<file path="config.mk">
export PLATFORM = ihp-sg13g2
export DESIGN_NAME = gb_frame_bank_scheduler_flat
export DESIGN_NICKNAME = d
export VERILOG_FILES = /design/src/rtl/gb_frame_bank_scheduler_if.sv /design/src/rtl/gb_frame_bank_scheduler.sv /design/src/flat_wrapper.sv
export SDC_FILE = /design/constraint.sdc
export NUM_CORES = 1
export LEC_CHECK = 0
export BUFFER_PORTS_ARGS = -buffer_cell sg13g2_buf_2
export CORE_MARGIN = 20
export CORE_UTILIZATION = 45
export CTS_BUF_LIST = sg13g2_buf_4 sg13g2_buf_8 sg13g2_buf_16
export CTS_CLUSTER_SIZE = 8
export DETAILED_ROUTE_END_ITERATION = 7
export PLACE_DENSITY = 0.72
export SLEW_MARGIN = 5
export SYNTH_ARGS = -nofsm -noshare
export SYNTH_HDL_FRONTEND = slang
export SYNTH_SLANG_ARGS = --single-unit
</file>
<file path="constraint.sdc">
create_clock -name clk -period 1.5 [get_ports clk]
set_input_delay 0.075 -clock clk [delete_from_list [all_inputs] [get_ports clk]]
set_output_delay 0.075 -clock clk [all_outputs]
set_load 0.02 [all_outputs]
</file>
<file path="src/rtl/gb_frame_bank_scheduler_if.sv">
// ----------------------------------------------------------------------------
// gb_frame_bank_scheduler_if
//   Bundle between the LCD pixel conduit, the frame RAM write port and the VGA
//   read-bank select of the triple-buffer scheduler.
//
//   Handshake: the pixel stream is valid-only. px_valid has no ready/backpressure;
//   a pixel is consumed on every clk edge where px_valid is high, and px_data is
//   only meaningful in that cycle. lcd_frame_start and disp_vsync are single-cycle
//   pulses sampled on the same edge.
//
//   master : pixel/sync source (drives px_*, lcd_frame_start, disp_vsync, freeze)
//   slave  : the scheduler (drives wr_*, rd_bank, counters and debug state)
//
//   Signals
//     px_valid, px_data[1:0], lcd_frame_start, disp_vsync, freeze   -> scheduler
//     wr_en, wr_bank[1:0], wr_addr[ADDR_W-1:0], wr_data[1:0]          <- scheduler
//     rd_bank[1:0], dropped_cnt, repeat_cnt, sync_err_cnt [15:0]      <- scheduler
//     dbg_w_bank, dbg_p_bank [1:0], dbg_pend_valid                    <- scheduler
// ----------------------------------------------------------------------------
interface gb_frame_bank_scheduler_if #(
  parameter int ADDR_W = 15
);
  logic              px_valid;
  logic [1:0]        px_data;
  logic              lcd_frame_start;
  logic              disp_vsync;
  logic              freeze;

  logic              wr_en;
  logic [1:0]        wr_bank;
  logic [ADDR_W-1:0] wr_addr;
  logic [1:0]        wr_data;
  logic [1:0]        rd_bank;
  logic [15:0]       dropped_cnt;
  logic [15:0]       repeat_cnt;
  logic [15:0]       sync_err_cnt;

  // Bank-role state, exposed so checkers can see W/P/pending directly.
  logic [1:0]        dbg_w_bank;
  logic [1:0]        dbg_p_bank;
  logic              dbg_pend_valid;

  modport master (
    output px_valid, px_data, lcd_frame_start, disp_vsync, freeze,
    input  wr_en, wr_bank, wr_addr, wr_data, rd_bank,
           dropped_cnt, repeat_cnt, sync_err_cnt,
           dbg_w_bank, dbg_p_bank, dbg_pend_valid
  );

  modport slave (
    input  px_valid, px_data, lcd_frame_start, disp_vsync, freeze,
    output wr_en, wr_bank, wr_addr, wr_data, rd_bank,
           dropped_cnt, repeat_cnt, sync_err_cnt,
           dbg_w_bank, dbg_p_bank, dbg_pend_valid
  );
endinterface

</file>
<file path="src/rtl/gb_frame_bank_scheduler.sv">
// ----------------------------------------------------------------------------
// gb_frame_bank_scheduler
//   Triple-buffer scheduler for the GameBoy LCD framebuffer. Converts the 2-bit
//   pixel stream into frame-RAM write strobes (bank + linear address y*GB_W+x)
//   and selects the bank the VGA scaler reads. The read bank only changes on
//   display vsync, so the displayed picture never tears.
//
//   Three banks play the roles W (being written), R (being displayed) and
//   P (pending: last completed frame, valid when pend_valid=1). {W,R,P} is
//   always a permutation of {0,1,2}.
//
//   Ports
//     clk    : single clock
//     reset  : synchronous, active-high; wins over every other input
//     bus    : gb_frame_bank_scheduler_if.slave (pixel input, RAM write
//              port, rd_bank, saturating event counters, debug state)
// ----------------------------------------------------------------------------
module gb_frame_bank_scheduler #(
  parameter int GB_W   = 160,
  parameter int GB_H   = 144,
  parameter int ADDR_W = 15
) (
  input logic                      clk,
  input logic                      reset,
  gb_frame_bank_scheduler_if.slave bus
);

  localparam int              FRAME_PX = GB_W * GB_H;
  localparam logic [ADDR_W-1:0] LAST_PX = ADDR_W'(FRAME_PX - 1);

  // Role registers
  logic [1:0]        w_q, r_q, p_q;
  logic              pend_q;
  logic [ADDR_W-1:0] cnt_q;

  // Registered write port
  logic              wr_en_q;
  logic [1:0]        wr_bank_q;
  logic [ADDR_W-1:0] wr_addr_q;
  logic [1:0]        wr_data_q;

  // Event counters
  logic [15:0]       dropped_q, repeat_q, sync_err_q;

  // Next-state values
  logic [1:0]        w_n, r_n, p_n;
  logic              pend_n;
  logic [ADDR_W-1:0] cnt_n;
  logic [ADDR_W-1:0] pix_addr;
  logic              sync_abort;
  logic              frame_done;
  logic              vsync_live;
  logic              inc_dropped, inc_repeat, inc_sync;

  function automatic logic [15:0] sat_inc(input logic [15:0] v, input logic en);
    sat_inc = (en && v != 16'hFFFF) ? v + 16'd1 : v;
  endfunction

  always_comb begin
    w_n         = w_q;
    r_n         = r_q;
    p_n         = p_q;
    pend_n      = pend_q;
    inc_dropped = 1'b0;
    inc_repeat  = 1'b0;

    // A frame start with a partial frame in flight abandons it; a pixel in the
    // same cycle becomes pixel 0 of the new frame. With cnt==0 it changes nothing.
    sync_abort = bus.lcd_frame_start && (cnt_q != '0);
    inc_sync   = sync_abort;
    pix_addr   = bus.lcd_frame_start ? '0 : cnt_q;

    frame_done = bus.px_valid && (pix_addr == LAST_PX);

    if (bus.px_valid) begin
      cnt_n = frame_done ? '0 : pix_addr + ADDR_W'(1);
    end else begin
      cnt_n = pix_addr;
    end

    // Completion is applied before vsync so a frame finishing on the vsync
    // edge is displayed immediately.
    if (frame_done) begin
      w_n         = p_q;
      p_n         = w_q;
      pend_n      = 1'b1;
      inc_dropped = pend_q;
    end

    vsync_live = bus.disp_vsync && !bus.freeze;
    if (vsync_live) begin
      if (pend_n) begin
        r_n    = p_n;
        p_n    = r_q;
        pend_n = 1'b0;
      end else begin
        inc_repeat = 1'b1;
      end
    end
  end

  always_ff @(posedge clk) begin
    if (reset) begin
      w_q        <= 2'd0;
      r_q        <= 2'd1;
      p_q        <= 2'd2;
      pend_q     <= 1'b0;
      cnt_q      <= '0;
      wr_en_q    <= 1'b0;
      wr_bank_q  <= 2'd0;
      wr_addr_q  <= '0;
      wr_data_q  <= 2'd0;
      dropped_q  <= 16'd0;
      repeat_q   <= 16'd0;
      sync_err_q <= 16'd0;
    end else begin
      wr_en_q <= bus.px_valid;
      if (bus.px_valid) begin
        // The last pixel of a frame still lands in the old W bank.
        wr_bank_q <= w_q;
        wr_addr_q <= pix_addr;
        wr_data_q <= bus.px_data;
      end
      w_q        <= w_n;
      r_q        <= r_n;
      p_q        <= p_n;
      pend_q     <= pend_n;
      cnt_q      <= cnt_n;
      dropped_q  <= sat_inc(dropped_q, inc_dropped);
      repeat_q   <= sat_inc(repeat_q, inc_repeat);
      sync_err_q <= sat_inc(sync_err_q, inc_sync);
    end
  end

  assign bus.wr_en          = wr_en_q;
  assign bus.wr_bank        = wr_bank_q;
  assign bus.wr_addr        = wr_addr_q;
  assign bus.wr_data        = wr_data_q;
  assign bus.rd_bank        = r_q;
  assign bus.dropped_cnt    = dropped_q;
  assign bus.repeat_cnt     = repeat_q;
  assign bus.sync_err_cnt   = sync_err_q;
  assign bus.dbg_w_bank     = w_q;
  assign bus.dbg_p_bank     = p_q;
  assign bus.dbg_pend_valid = pend_q;

endmodule

</file>
<file path="src/flat_wrapper.sv">
// flat-port wrapper written by rule: the top's interface ports become plain ports
module gb_frame_bank_scheduler_flat 
#(
  parameter int GB_W   = 160,
  parameter int GB_H   = 144,
  parameter int ADDR_W = 15
)
  (clk, reset, bus_px_valid, bus_px_data, bus_lcd_frame_start, bus_disp_vsync, bus_freeze, bus_wr_en, bus_wr_bank, bus_wr_addr, bus_wr_data, bus_rd_bank, bus_dropped_cnt, bus_repeat_cnt, bus_sync_err_cnt, bus_dbg_w_bank, bus_dbg_p_bank, bus_dbg_pend_valid);
  gb_frame_bank_scheduler_if #(.ADDR_W(ADDR_W)) bus_i ();
  input logic clk;
  input logic reset;
  input wire logic [$bits(bus_i.px_valid)-1:0] bus_px_valid;
  input wire logic [$bits(bus_i.px_data)-1:0] bus_px_data;
  input wire logic [$bits(bus_i.lcd_frame_start)-1:0] bus_lcd_frame_start;
  input wire logic [$bits(bus_i.disp_vsync)-1:0] bus_disp_vsync;
  input wire logic [$bits(bus_i.freeze)-1:0] bus_freeze;
  output wire logic [$bits(bus_i.wr_en)-1:0] bus_wr_en;
  output wire logic [$bits(bus_i.wr_bank)-1:0] bus_wr_bank;
  output wire logic [$bits(bus_i.wr_addr)-1:0] bus_wr_addr;
  output wire logic [$bits(bus_i.wr_data)-1:0] bus_wr_data;
  output wire logic [$bits(bus_i.rd_bank)-1:0] bus_rd_bank;
  output wire logic [$bits(bus_i.dropped_cnt)-1:0] bus_dropped_cnt;
  output wire logic [$bits(bus_i.repeat_cnt)-1:0] bus_repeat_cnt;
  output wire logic [$bits(bus_i.sync_err_cnt)-1:0] bus_sync_err_cnt;
  output wire logic [$bits(bus_i.dbg_w_bank)-1:0] bus_dbg_w_bank;
  output wire logic [$bits(bus_i.dbg_p_bank)-1:0] bus_dbg_p_bank;
  output wire logic [$bits(bus_i.dbg_pend_valid)-1:0] bus_dbg_pend_valid;
  assign bus_i.px_valid = bus_px_valid;
  assign bus_i.px_data = bus_px_data;
  assign bus_i.lcd_frame_start = bus_lcd_frame_start;
  assign bus_i.disp_vsync = bus_disp_vsync;
  assign bus_i.freeze = bus_freeze;
  assign bus_wr_en = bus_i.wr_en;
  assign bus_wr_bank = bus_i.wr_bank;
  assign bus_wr_addr = bus_i.wr_addr;
  assign bus_wr_data = bus_i.wr_data;
  assign bus_rd_bank = bus_i.rd_bank;
  assign bus_dropped_cnt = bus_i.dropped_cnt;
  assign bus_repeat_cnt = bus_i.repeat_cnt;
  assign bus_sync_err_cnt = bus_i.sync_err_cnt;
  assign bus_dbg_w_bank = bus_i.dbg_w_bank;
  assign bus_dbg_p_bank = bus_i.dbg_p_bank;
  assign bus_dbg_pend_valid = bus_i.dbg_pend_valid;
  gb_frame_bank_scheduler #(.GB_W(GB_W), .GB_H(GB_H), .ADDR_W(ADDR_W)) u_core (.clk(clk), .reset(reset), .bus(bus_i));
endmodule
</file>
==> metrics.sh, run 1 <==
RUN_STATUS='finished, violations left'
FAILED_CHECKS='fanout limit'
POWER.COMBINATIONAL.FRACTION_PCT=2.7
SYNTH-SEQ-AREA-SHARE_PCT=50.2
TOTAL_DIE_AREA_UM2=32300
PLACEMENTROWS=36
CRITICAL_PATH_REQUIRED_NS=1.68
TOTAL_POWER_mW=5.78
TIMING.FINAL.CRIT_PERIOD_NS=1.42
TIGHTESTPINTRANSITION_NS=0.292
NETLIST_INSTANCES=538
IR_DROP_uV=5180
SEQ_POWER_SHARE_PCT=56.4
WORST_HOLD_STARTPOINT='bus_freeze'
PWR_DENSITY_CELL_nW_PER_UM2=522
FLOORPLAN.TAPCELLS=0
SETUP_SLACK_PLACEMENT_NS=0.0828
ANTENNA_DIODE_COUNT=0
COUNT_OF_NETS_LEFT_WITH_ANTENNA_VIOLATIONS_AFTER_DETAIL_ROUTING=0
DETAIL_ROUTE.ITER0.VIOLATIONS=173
GROUTE.USAGE.OVERALL_PCT=7.14
METAL3_LENGTH_UM=7180
CRITPATHMOSTFREQUENTCELL='and4_1'
H-TREE-DEPTH=4
CP_CELL_SEQUENCE='and4_1, and4_1, nand3_1, buf_1, nor4_1, mux2_1'
WORSTHOLDPATHTYPE='in -> reg'
ROUTED_WIRELENGTH_UM=16700
GRT_MAX_DEGREE=17
CLOCK-SINKS=90
GRT_REMAINING_OVERFLOW=0
DRT_PASS1_ITERATIONS=4
GROUTE.LAYER.METAL2.USAGE_PCT=18.4
INTERNAL_POWER_mW=4.91
CORE-AREA_UM2=18900
DRT_DRC_VIOLATIONS_LEFT=0
GLOBAL_ROUTE.PEAK_USAGE_LAYER='Metal2'
CLOCKBUFFERDEPTH=2
METAL3_USAGE_PCT=10.9
SYNTHESIS.YOSYS.WARNINGS=1
ROUTED_VIA_COUNT_DIVIDED_BY_CELL_COUNT=5.54
CTS_BUFFERS=17
RR_STARTPOINT='u_core.cnt_q[1]'
WIRELENGTH_METAL2_UM=9120
CRITICAL_PATH_ARRIVAL_NS=1.60
LAYOUT-DRIVE-GT1-SHARE_PCT=14.5
CRITICAL_PATH.SLOWEST_CELL='dfrbpq_1'
HIGHEST_CLOCK_RATE_MHz=705
DRV_FANOUT=1
CRIT_PATH_CATEGORY='reg -> reg'
UNREPAIRED_SETUP_ENDPOINTS_AFTER_GLOBAL_ROUTING='no'
FIRST_GLOBAL_VIAS=4151
MAX_CAP_VIOL_COUNT=0
SWSHARE_PCT=15.1
FILLCELLCOUNT=1028
WL_METAL4_UM=358
DIE_WD_UM=180
SETUP-TNS-FINAL_NS=0
PIN_COUNT=83
ANTENNA_VIOLATIONS_BEFORE_REPAIR=0
SWITCHINGPOWER_mW=0.871
POSTSYNTHAREAPERCELL_UM2=16.3
TIMING.CRITICAL_PATH.FROM_TYPE='flop'
CTS.REPORTEDPATHS.CLKPINSLEW_NS=0.03
STATIC_LEAKAGE_nW=546
YOSYS_MOST_USED_DFF='dfrbpq_1'
ROOT_BUFFER_CELL='buf_8'
GLOBAL_ROUTE_WIRE_LENGTH_BEFORE_REPAIR_UM=26100
MAXIMUM_FANOUT_ENCOUNTERED_ON_THE_CRITICAL_TIMING_PATH=7
FINALWEIGHTEDCONGESTION=0.516
TIMING.CLOCK.SKEW_NS=0.00312
POSTSYNTHREGISTERBITS=90
POST_SYNTH_INSTANCE_AREA_UM2=8790
FINAL_WORST_PATH_SETUP_SLACK_NS=0.0815
LARGEST_STAGE_DELAY_WORST_PATH_NS=0.23
DP_HPWL_UM=13000
USE_METAL4_PCT=0.0708
MAXSLEWVIOLCOUNT=0
WORST_SETUP_PATH_STARTPOINT='u_core.cnt_q[1]'
TIMING.CRITICAL_PATH.TO_TYPE='flop'
IO_BUFFERS=82
MIN_PERIOD_OVER_PERIOD_PCT=94.6
CLKLATENCYLATEPIN_NS=0.30
DIE_H_UM=180
FINAL-HOLD-VIOLATION-COUNT=0
SYNTH.LIB_CELLS_USED.DISTINCT=32
AREAGROWTHSYNTHTOFINISH_PCT=26.2
SLEW_HEADROOM_PCT=88.3
NUM-NETS-FINAL=757
INITIAL_UTILIZATION_PCT=46.4
ROUTE.VIAS.TOTAL=4173
POWER.CLOCK.FRACTION_PCT=40.9
TRITONCTS='done'
ROUTED_WIRE_LENGTH_PER_INSTANCE_UM=22.1
SETUP_VIOL_COUNT_FINAL=0
-- layout make-up --
cell class              count  area (um2)  share of cell area [%]
flip-flops and latches     90        4410                    39.8
multi-input cells         385        3910                    35.2
repair buffers            142        1220                    11.0
clock buffers              17         749                    6.76
tie cells                  90         653                    5.89
inverters                  23         125                    1.13
clock inverters             6        32.7                   0.294
-- cells in the final DEF (no fill, tap or decap), types with 27 or more instances in the layout --
| cell type | synthesis | routed |
|---|---|---|
| nor2b_1 | 31 | 31 |
| a21oi_1 | 50 | 50 |
| dfrbpq_1 | 90 | 90 |
| buf_2 | 9 | 87 |
| tiehi | 1 | 90 |
| nor2_1 | 56 | 56 |
| nand2_1 | 34 | 34 |
| buf_1 | 26 | 52 |
| inv_1 | 23 | 29 |
| nand3_1 | 27 | 27 |
-- flip-flops by register name, indices dropped and copies added (netlist names) --
register                   flops
u_core.bus.wr_data             2
u_core.bus.repeat_cnt         16
u_core.bus.wr_bank             2
u_core.bus.dbg_pend_valid      1
u_core.bus.sync_err_cnt       16
u_core.bus.dropped_cnt        16
u_core.bus.dbg_p_bank          2
u_core.cnt_q                  15
u_core.bus.wr_addr            15
u_core.bus.dbg_w_bank          2
u_core.bus.wr_en               1
u_core.bus.rd_bank             2
-- power groups by stage --
stage	combinational (mW)	clock, mW	sequential, mW
4_1_cts	0.151	2.41	3.26
2_1_floorplan	0.0968	0	3.30
5_1_grt	0.176	2.51	3.26
3_3_place_gp	0.143	0	3.29
6_report	0.155	2.36	3.26
3_5_place_dp	0.145	0	3.29
-- Yosys cell counts, types with 2 or more instances --
cell type	n	area share [%]
nor4_1	8	0.99
xor2_1	4	0.66
nand3_1	27	2.8
and4_1	14	2.3
nand4_1	15	1.9
nand2b_1	13	1.3
inv_1	23	1.4
mux2_1	24	5.0
nand3b_1	3	0.43
buf_2	9	0.93
nor2_1	56	4.6
and3_1	8	1.2
o21ai_1	21	2.2
nor3_1	19	2.0
or2_1	2	0.21
nor3_2	2	0.37
a21o_1	8	1.2
and2_1	20	2.1
nand2_1	34	2.8
a21oi_1	50	5.2
buf_1	26	2.1
nor2b_1	31	3.2
or3_1	11	1.6
nor4_2	2	0.50
buf_8	2	0.54
xnor2_1	9	1.5
dfrbpq_1	90	50
buf_4	2	0.33
a22oi_1	2	0.25
-- cells by family after synthesis --
kind of cell	count (synthesis)	synth area share (%)
other	1	0.0826
XOR/XNOR	13	2.15
multiplexers	24	4.96
AND/OR/NAND/NOR	266	28.4
AO/OA/AOI/OAI	82	8.90
buffers and inverters	62	5.37
flip-flops	90	50.2
-- worst paths after layout --
path | to | cells after the start | slack, ns
min | u_core.bus.dbg_p_bank[0] | 4 | 0.08
min reg2reg | u_core.bus.wr_addr[2] | 2 | 0.31
max reg2reg | u_core.bus.dropped_cnt[6] | 6 | 0.08
max | u_core.bus.dropped_cnt[6] | 6 | 0.08
-- per-layer routing --
metal / part of all wire (%) / vias up
Metal2: 55 / 1811
Metal1: - / 2258
Metal5: 0.054 / -
Metal3: 43 / 101
Metal4: 2.1 / 3
-- critical path: cells and delay by family, from the launching register on --
kind	cells	cell delay [ns]
AND/OR/NAND/NOR	4	0.73
flip-flops	1	0.23
multiplexers	1	0.20
buffers and inverters	1	0.14
-- repair_timing --
action,in CTS,in global routing
setup endpoints to repair,0,6
resized for setup,0,1
hold buffers,3,0
setup buffers,0,9
endpoints found under the hold margin,4,0
-- through the flow --
stage,instance area (um2),util (%),cells,hold WS (ns)
floorplan,9430,-,627,0.185
global placement,10200,53.8,718,0.252
detailed placement,10200,53.8,718,0.260
CTS,11000,58.1,744,0.0639
global route,11100,58.6,753,0.0831
finish,11100,58.6,753,0.0791
Note: power is estimated with default switching activity, not from simulation.
==> run 2, diff against run 1 <==
==> constraint.sdc (replaced) <==
create_clock -name clk -period 1.81 [get_ports clk]
set_input_delay 0.0905 -clock clk [delete_from_list [all_inputs] [get_ports clk]]
set_output_delay 0.0905 -clock clk [all_outputs]
set_load 0.02 [all_outputs]
==> metrics.sh, run 2 (synthesis results as in run 1) <==
RUN_STATUS='finished, violations left'
FAILED_CHECKS='fanout limit'
ROOT_BUFFER_CELL='buf_8'
FILLCELLCOUNT=1045  # +1.7%
GRT_MAX_DEGREE=17  # unchanged
FIN_AREA_UM2=10900  # -1.7%
TRITONCTS='done'
ROUTED_WIRELENGTH_UM=16900  # +1.2%
CRIT_PATH_CATEGORY='reg -> reg'
CTS_BUFFERS=17  # unchanged
CLKLATENCYLATEPIN_NS=0.30  # about the same
MAXSLEWVIOLCOUNT=0  # unchanged
PWR_DENSITY_CELL_nW_PER_UM2=439  # -16%
METAL3_LENGTH_UM=7200  # +0.21%
LAYOUT-DRIVE-GT1-SHARE_PCT=14.1  # -0.39 points
WL_METAL4_UM=348  # -2.8%
IO_BUFFERS=82  # unchanged
CRITICAL_PATH_ARRIVAL_NS=1.84  # +0.24 ns
INITIAL_UTILIZATION_PCT=46.4  # unchanged
TOTAL_DIE_AREA_UM2=32300  # unchanged
FLOORPLAN.TAPCELLS=0  # unchanged
NUM-NETS-FINAL=735  # -2.9%
DPL-INSTANCE-AREA_UM2=10100  # -0.89%
ROUTED_VIA_COUNT_DIVIDED_BY_CELL_COUNT=5.63  # +1.7%
TIMING.CRITICAL_PATH.TO_TYPE='flop'
DIE_H_UM=180  # unchanged
HIGHEST_CLOCK_RATE_MHz=605  # -14%
LAYOUT.CELLS.MOST_COMMON_LIST='90 x dfrbpq_1, 90 x tiehi, 82 x buf_2'
AREAGROWTHSYNTHTOFINISH_PCT=24.1
WORST_HOLD_PATH.NUM_CELLS=4  # unchanged
TOPROUTINGLAYERUSED='Metal4'
H-TREE-DEPTH=4  # unchanged
R2R.WORST_PATH.CELLS=5  # -1
UNREPAIRED_SETUP_ENDPOINTS_AFTER_GLOBAL_ROUTING='no'
CORE-AREA_UM2=18900  # unchanged
POST_LAYOUT_NONFILLER_INSTANCES=731  # -2.9%
WORST_SETUP_PATH_STARTPOINT='u_core.cnt_q[0]'
ROUTED_WIRE_LENGTH_PER_INSTANCE_UM=23.1  # +4.3%
GLOBAL_ROUTE_WIRE_LENGTH_BEFORE_REPAIR_UM=26600  # +2.0%
FINALWEIGHTEDCONGESTION=0.516  # +0.17%
DRV_FANOUT=1  # unchanged
COUNT_OF_NETS_LEFT_WITH_ANTENNA_VIOLATIONS_AFTER_DETAIL_ROUTING=0  # unchanged
DRT_PASS1_ITERATIONS=4  # unchanged
MAX_CAP_VIOL_COUNT=0  # unchanged
CTS.REPORTEDPATHS.CLKPINSLEW_NS=0.03  # about the same
IR_DROP_uV=6960  # +35%
WORSTHOLDPATHTYPE='in -> reg'
MAXIMUM_FANOUT_ENCOUNTERED_ON_THE_CRITICAL_TIMING_PATH=8  # +1
CLOCK-SINKS=90  # unchanged
TIMING.CRITICAL_PATH.FROM_TYPE='flop'
PLACEMENTROWS=36  # unchanged
POST_CTS.RESIZED_INSTANCES=0  # unchanged
FINAL_UTIL_PCT=57.6  # -0.98 points
SETUP-TNS-FINAL_NS=0  # unchanged
PLACEDCELLCOUNT=706  # -1.7%
STATIC_LEAKAGE_nW=555  # +1.5%
FINAL-HOLD-VIOLATION-COUNT=0  # unchanged
GRT_REMAINING_OVERFLOW=0  # unchanged
PIN_COUNT=83  # unchanged
CRITICAL_PATH_REQUIRED_NS=1.99  # +0.31 ns
FIRST_GLOBAL_VIAS=4072  # -1.9%
ROUTE.VIAS.TOTAL=4119  # -1.3%
ANTENNA_VIOLATIONS_BEFORE_REPAIR=0  # unchanged
WORST_HOLD_STARTPOINT='bus_px_valid'
WIRELENGTH_METAL2_UM=9330  # +2.3%
DETAIL_ROUTE.ITER0.VIOLATIONS=259  # +50%
MIN_PERIOD_OVER_PERIOD_PCT=91.3  # -3.2 points
DIE_WD_UM=180  # unchanged
SETUP_SLACK_PLACEMENT_NS=0.188  # +0.105 ns
SLEW_HEADROOM_PCT=86.3  # -2.0 points
DP_HPWL_UM=13100  # +0.15%
TIMING.CLOCK.SKEW_NS=0.0139  # +0.0108 ns
FINAL_WORST_PATH_SETUP_SLACK_NS=0.157  # +0.0753 ns
TIGHTESTPINTRANSITION_NS=0.343  # +0.0510 ns
GROUTE.USAGE.OVERALL_PCT=7.22  # +0.084 points
ANTENNA_DIODE_COUNT=0  # unchanged
RR_STARTPOINT='u_core.cnt_q[0]'
DRT_DRC_VIOLATIONS_LEFT=0  # unchanged
SETUP_VIOL_COUNT_FINAL=0  # unchanged
TIMING.FINAL.CRIT_PERIOD_NS=1.65  # +0.235 ns
CLOCKBUFFERDEPTH=2  # unchanged
## run 2: changes by cell type in the layout (fill, tap and decap cells not counted), sizes merged
cell,change
buf,-21
dlygate4sd3,-1
## run 2: per-stage QoR
stage                     power [mW]  hold WS, ns
after detailed placement        2.85        0.276
final                           4.79       0.0763
after CTS                       4.82       0.0676
after global routing            4.91       0.0693
after global placement          2.84        0.270
after floorplan                 2.81        0.200
## run 2: routing by layer
layer | up-vias | track usage, %
Metal4 | 0 | 0
Metal5 | - | 0
Metal1 | 2211 | -
Metal3 | 86 | 10.9
Metal2 | 1822 | 18.9
## run 2: final timing paths
path                               end  slack [ns]
max          u_core.bus.dropped_cnt[3]        0.16
max reg2reg  u_core.bus.dropped_cnt[3]        0.16
min reg2reg      u_core.bus.wr_addr[2]        0.30
min                    u_core.cnt_q[1]        0.08
## run 2: final cells by class
cell class	count	area (um2)	area share, %
repair buffers	120	1040	9.52
tie cells	90	653	5.99
clock buffers	17	749	6.87
inverters	23	125	1.15
clock inverters	6	32.7	0.299
flip-flops and latches	90	4410	40.4
multi-input cells	385	3900	35.8
## run 2: repair_timing
action,4_1_cts,5_1_grt
setup buffers,0,0
hold buffers,2,0
setup endpoints to repair,0,0
hold endpoints to repair,2,0
## run 2: worst max-delay path, stage by stage, from the launching register on
cell	delay, ns
dfrbpq_1	0.23
and4_1	0.26
and4_1	0.32
nand3_1	0.30
nor4_1	0.22
mux2_1	0.20
## run 2: power by group
| part | internal (mW) | switching, mW | total (mW) |
|---|---|---|---|
| clock network | 1.33 | 0.626 | 1.96 |
| registers | 2.70 | 0.00705 | 2.71 |
| logic | 0.0370 | 0.0872 | 0.124 |
| total | 4.07 | 0.720 | 4.79 |
==> run 3, diff against run 2 <==
--- a/config.mk
+++ b/config.mk
@@ -11,6 +11,7 @@
 export CTS_BUF_LIST = sg13g2_buf_4 sg13g2_buf_8 sg13g2_buf_16
 export CTS_CLUSTER_SIZE = 8
 export DETAILED_ROUTE_END_ITERATION = 7
+export GPL_TIMING_DRIVEN = 0
 export PLACE_DENSITY = 0.72
 export SLEW_MARGIN = 5
 export SYNTH_ARGS = -nofsm -noshare
==> metrics.sh, run 3 (synthesis results as in run 1) <==
COUNT_OF_NETS_LEFT_WITH_ANTENNA_VIOLATIONS_AFTER_DETAIL_ROUTING=0  # unchanged
H-TREE-DEPTH=4  # unchanged
POWER.COMBINATIONAL.FRACTION_PCT=3.0  # +0.4 points
CRITICAL_PATH_REQUIRED_NS=1.99  # about the same
CLOCKBUFFERDEPTH=2  # unchanged
HIGHEST_CLOCK_RATE_MHz=597  # -1.4%
SWITCHINGPOWER_mW=0.733  # +1.7%
PWR_DENSITY_CELL_nW_PER_UM2=431  # -1.9%
TIMING.CRITICAL_PATH.TO_TYPE='flop'
GROUTE.USAGE.OVERALL_PCT=7.98  # +0.76 points
MIN_PERIOD_OVER_PERIOD_PCT=92.6  # +1.2 points
METAL3_LENGTH_UM=7810  # +8.5%
ROUTED_WIRE_LENGTH_PER_INSTANCE_UM=24.6  # +6.5%
POWER.CLOCK.FRACTION_PCT=40.8  # about the same
FIRST_GLOBAL_VIAS=4325  # +6.2%
TOTAL_DIE_AREA_UM2=32300  # unchanged
UNREPAIRED_SETUP_ENDPOINTS_AFTER_GLOBAL_ROUTING='no'
CTS_BUFFERS=17  # unchanged
WL_METAL4_UM=507  # +46%
RUN_STATUS='finished, violations left'
FILLCELLCOUNT=1023  # -2.1%
DRT_DRC_VIOLATIONS_LEFT=0  # unchanged
INTERNAL_REG_TO_REG_SETUP_SLACK_NS=0.13  # -0.02 ns
CRITICAL_PATH_ARRIVAL_NS=1.86  # +0.02 ns
GLOBAL_ROUTE_WIRE_LENGTH_BEFORE_REPAIR_UM=28800  # +8.5%
LAYOUT_COMMONEST_CELL='buf_2'
LAYOUT-DRIVE-GT1-SHARE_PCT=15.5  # +1.4 points
MAXIMUM_FANOUT_ENCOUNTERED_ON_THE_CRITICAL_TIMING_PATH=8  # unchanged
SEQCELLAREA_UM2=4410  # unchanged
IR_DROP_uV=7750  # +11%
FINAL-HOLD-VIOLATION-COUNT=0  # unchanged
DRV_FANOUT=1  # unchanged
PIN_COUNT=83  # unchanged
MAX_CAP_VIOL_COUNT=0  # unchanged
TIMING.FINAL.CRIT_PERIOD_NS=1.68  # +0.0226 ns
CRIT_PATH_CATEGORY='reg -> reg'
CLOCK-SINKS=90  # unchanged
ROUTE.VIAS.TOTAL=4243  # +3.0%
ANTENNA_DIODE_COUNT=0  # unchanged
AREAGROWTHSYNTHTOFINISH_PCT=26.9
CTS.REPORTEDPATHS.CLKPINSLEW_NS=0.03  # about the same
TOTAL_POWER_mW=4.81  # +0.36%
HOLD_WS_NS=0.0880  # +0.0118 ns
PLACEMENTROWS=36  # unchanged
SWSHARE_PCT=15.2  # +0.21 points
CTS_SETUP_BUFFERS=0  # unchanged
WORSTHOLDPATHTYPE='in -> reg'
MAXSLEWVIOLCOUNT=0  # unchanged
ANTENNA_VIOLATIONS_BEFORE_REPAIR=0  # unchanged
FLOORPLAN.TAPCELLS=0  # unchanged
LAYOUT.CELLS.MOST_COMMON_LIST='92 x buf_2, 90 x dfrbpq_1, 90 x tiehi'
CLKLATENCYLATEPIN_NS=0.30  # about the same
DIE_WD_UM=180  # unchanged
TRITONCTS='done'
GRT_MAX_DEGREE=17  # unchanged
TIMING.CRITICAL_PATH.FROM_TYPE='flop'
DETAIL_ROUTE.ITER0.VIOLATIONS=195  # -25%
SLEW_HEADROOM_PCT=89.0  # +2.7 points
FAILED_CHECKS='fanout limit'
SETUP-TNS-FINAL_NS=0  # unchanged
CORE-AREA_UM2=18900  # unchanged
DIE_H_UM=180  # unchanged
ROUTED_VIA_COUNT_DIVIDED_BY_CELL_COUNT=5.61  # -0.40%
IO_BUFFERS=80  # -2.4%
TIMING.CLOCK.SKEW_NS=0.0102  # -0.00374 ns
ROUTED_WIRELENGTH_UM=18600  # +10%
INITIAL_UTILIZATION_PCT=46.4  # unchanged
NUM-NETS-FINAL=760  # +3.4%
SETUP_VIOL_COUNT_FINAL=0  # unchanged
SEQ_POWER_SHARE_PCT=56.3  # -0.2 points
WORST_HOLD_PATH.NUM_CELLS=4  # unchanged
DRT_PASS1_ITERATIONS=4  # unchanged
TIGHTESTPINTRANSITION_NS=0.275  # -0.0678 ns
INTERNAL_POWER_mW=4.07  # +0.11%
WIRELENGTH_METAL2_UM=10300  # +10%
FINAL_UTIL_PCT=58.9  # +1.3 points
DP_HPWL_UM=14600  # +12%
STATIC_LEAKAGE_nW=545  # -1.7%
ROOT_BUFFER_CELL='buf_8'
GRT_REMAINING_OVERFLOW=0  # unchanged
FINALWEIGHTEDCONGESTION=0.513  # -0.60%
MULTI_INPUT_COMBINATIONAL_CELL_AREA_UM2=3900  # unchanged
R2R.WORST_PATH.CELLS=11  # +6
run 3: cell count changes in the layout (fill, tap and decap cells not counted):
cell | before | now
buf_1 | 36 | 47
buf_2 | 82 | 92
buf_8 | 1 | 3
buf_4 | 0 | 2
run 3: power groups by stage:
stage	registers, mW	logic [mW]	clock network, mW
after detailed placement	2.73	0.137	0
after global routing	2.70	0.161	2.07
final	2.71	0.142	1.96
after CTS	2.70	0.141	2.00
after floorplan	2.73	0.0802	0
after global placement	2.73	0.121	0
run 3: final timing paths:
path,to,from
min,u_core.bus.dbg_p_bank[0],bus_freeze
min reg2reg,u_core.bus.wr_addr[13],u_core.bus.wr_addr[13]
max reg2reg,u_core.bus.repeat_cnt[6],u_core.cnt_q[11]
max,u_core.bus.repeat_cnt[6],u_core.cnt_q[11]
run 3: metrics by stage:
step,cell area [um2],setup WS (ns),instances
6_report,11200,0.134,756
3_5_place_dp,10300,0.00185,731
3_3_place_gp,10200,0.296,707
5_1_grt,11200,0.0529,756
4_1_cts,11100,0.0551,756
2_1_floorplan,9430,0.464,627
run 3: routing by layer:
layer	global-route usage, %	share of wire (%)
Metal2	20.8	55
Metal3	11.9	42
Metal4	0.198	2.7
Metal5	0	0
run 3: critical path, cell delays in order (launching register included):
cell	delay, ns
dfrbpq_1	0.20
nor2b_1	0.09
buf_2	0.08
buf_2	0.12
and3_1	0.09
buf_2	0.08
buf_2	0.12
a21o_1	0.15
buf_4	0.08
buf_1	0.15
nor4_1	0.21
mux2_1	0.20
run 3: layout make-up:
type	instances	area share, %
flip-flops and latches	90	39.5
multi-input cells	385	35.0
repair buffers	106	8.41
clock buffers	17	6.72
tie cells	90	5.86
plain buffers	39	3.11
inverters	23	1.12
clock inverters	6	0.293
run 3: repair_timing:
item | CTS | global route
endpoints found under the setup margin | 4 | 13
hold buffers | 2 | 0
endpoints found under the hold margin | 2 | 0
gates resized for setup | 1 | 2
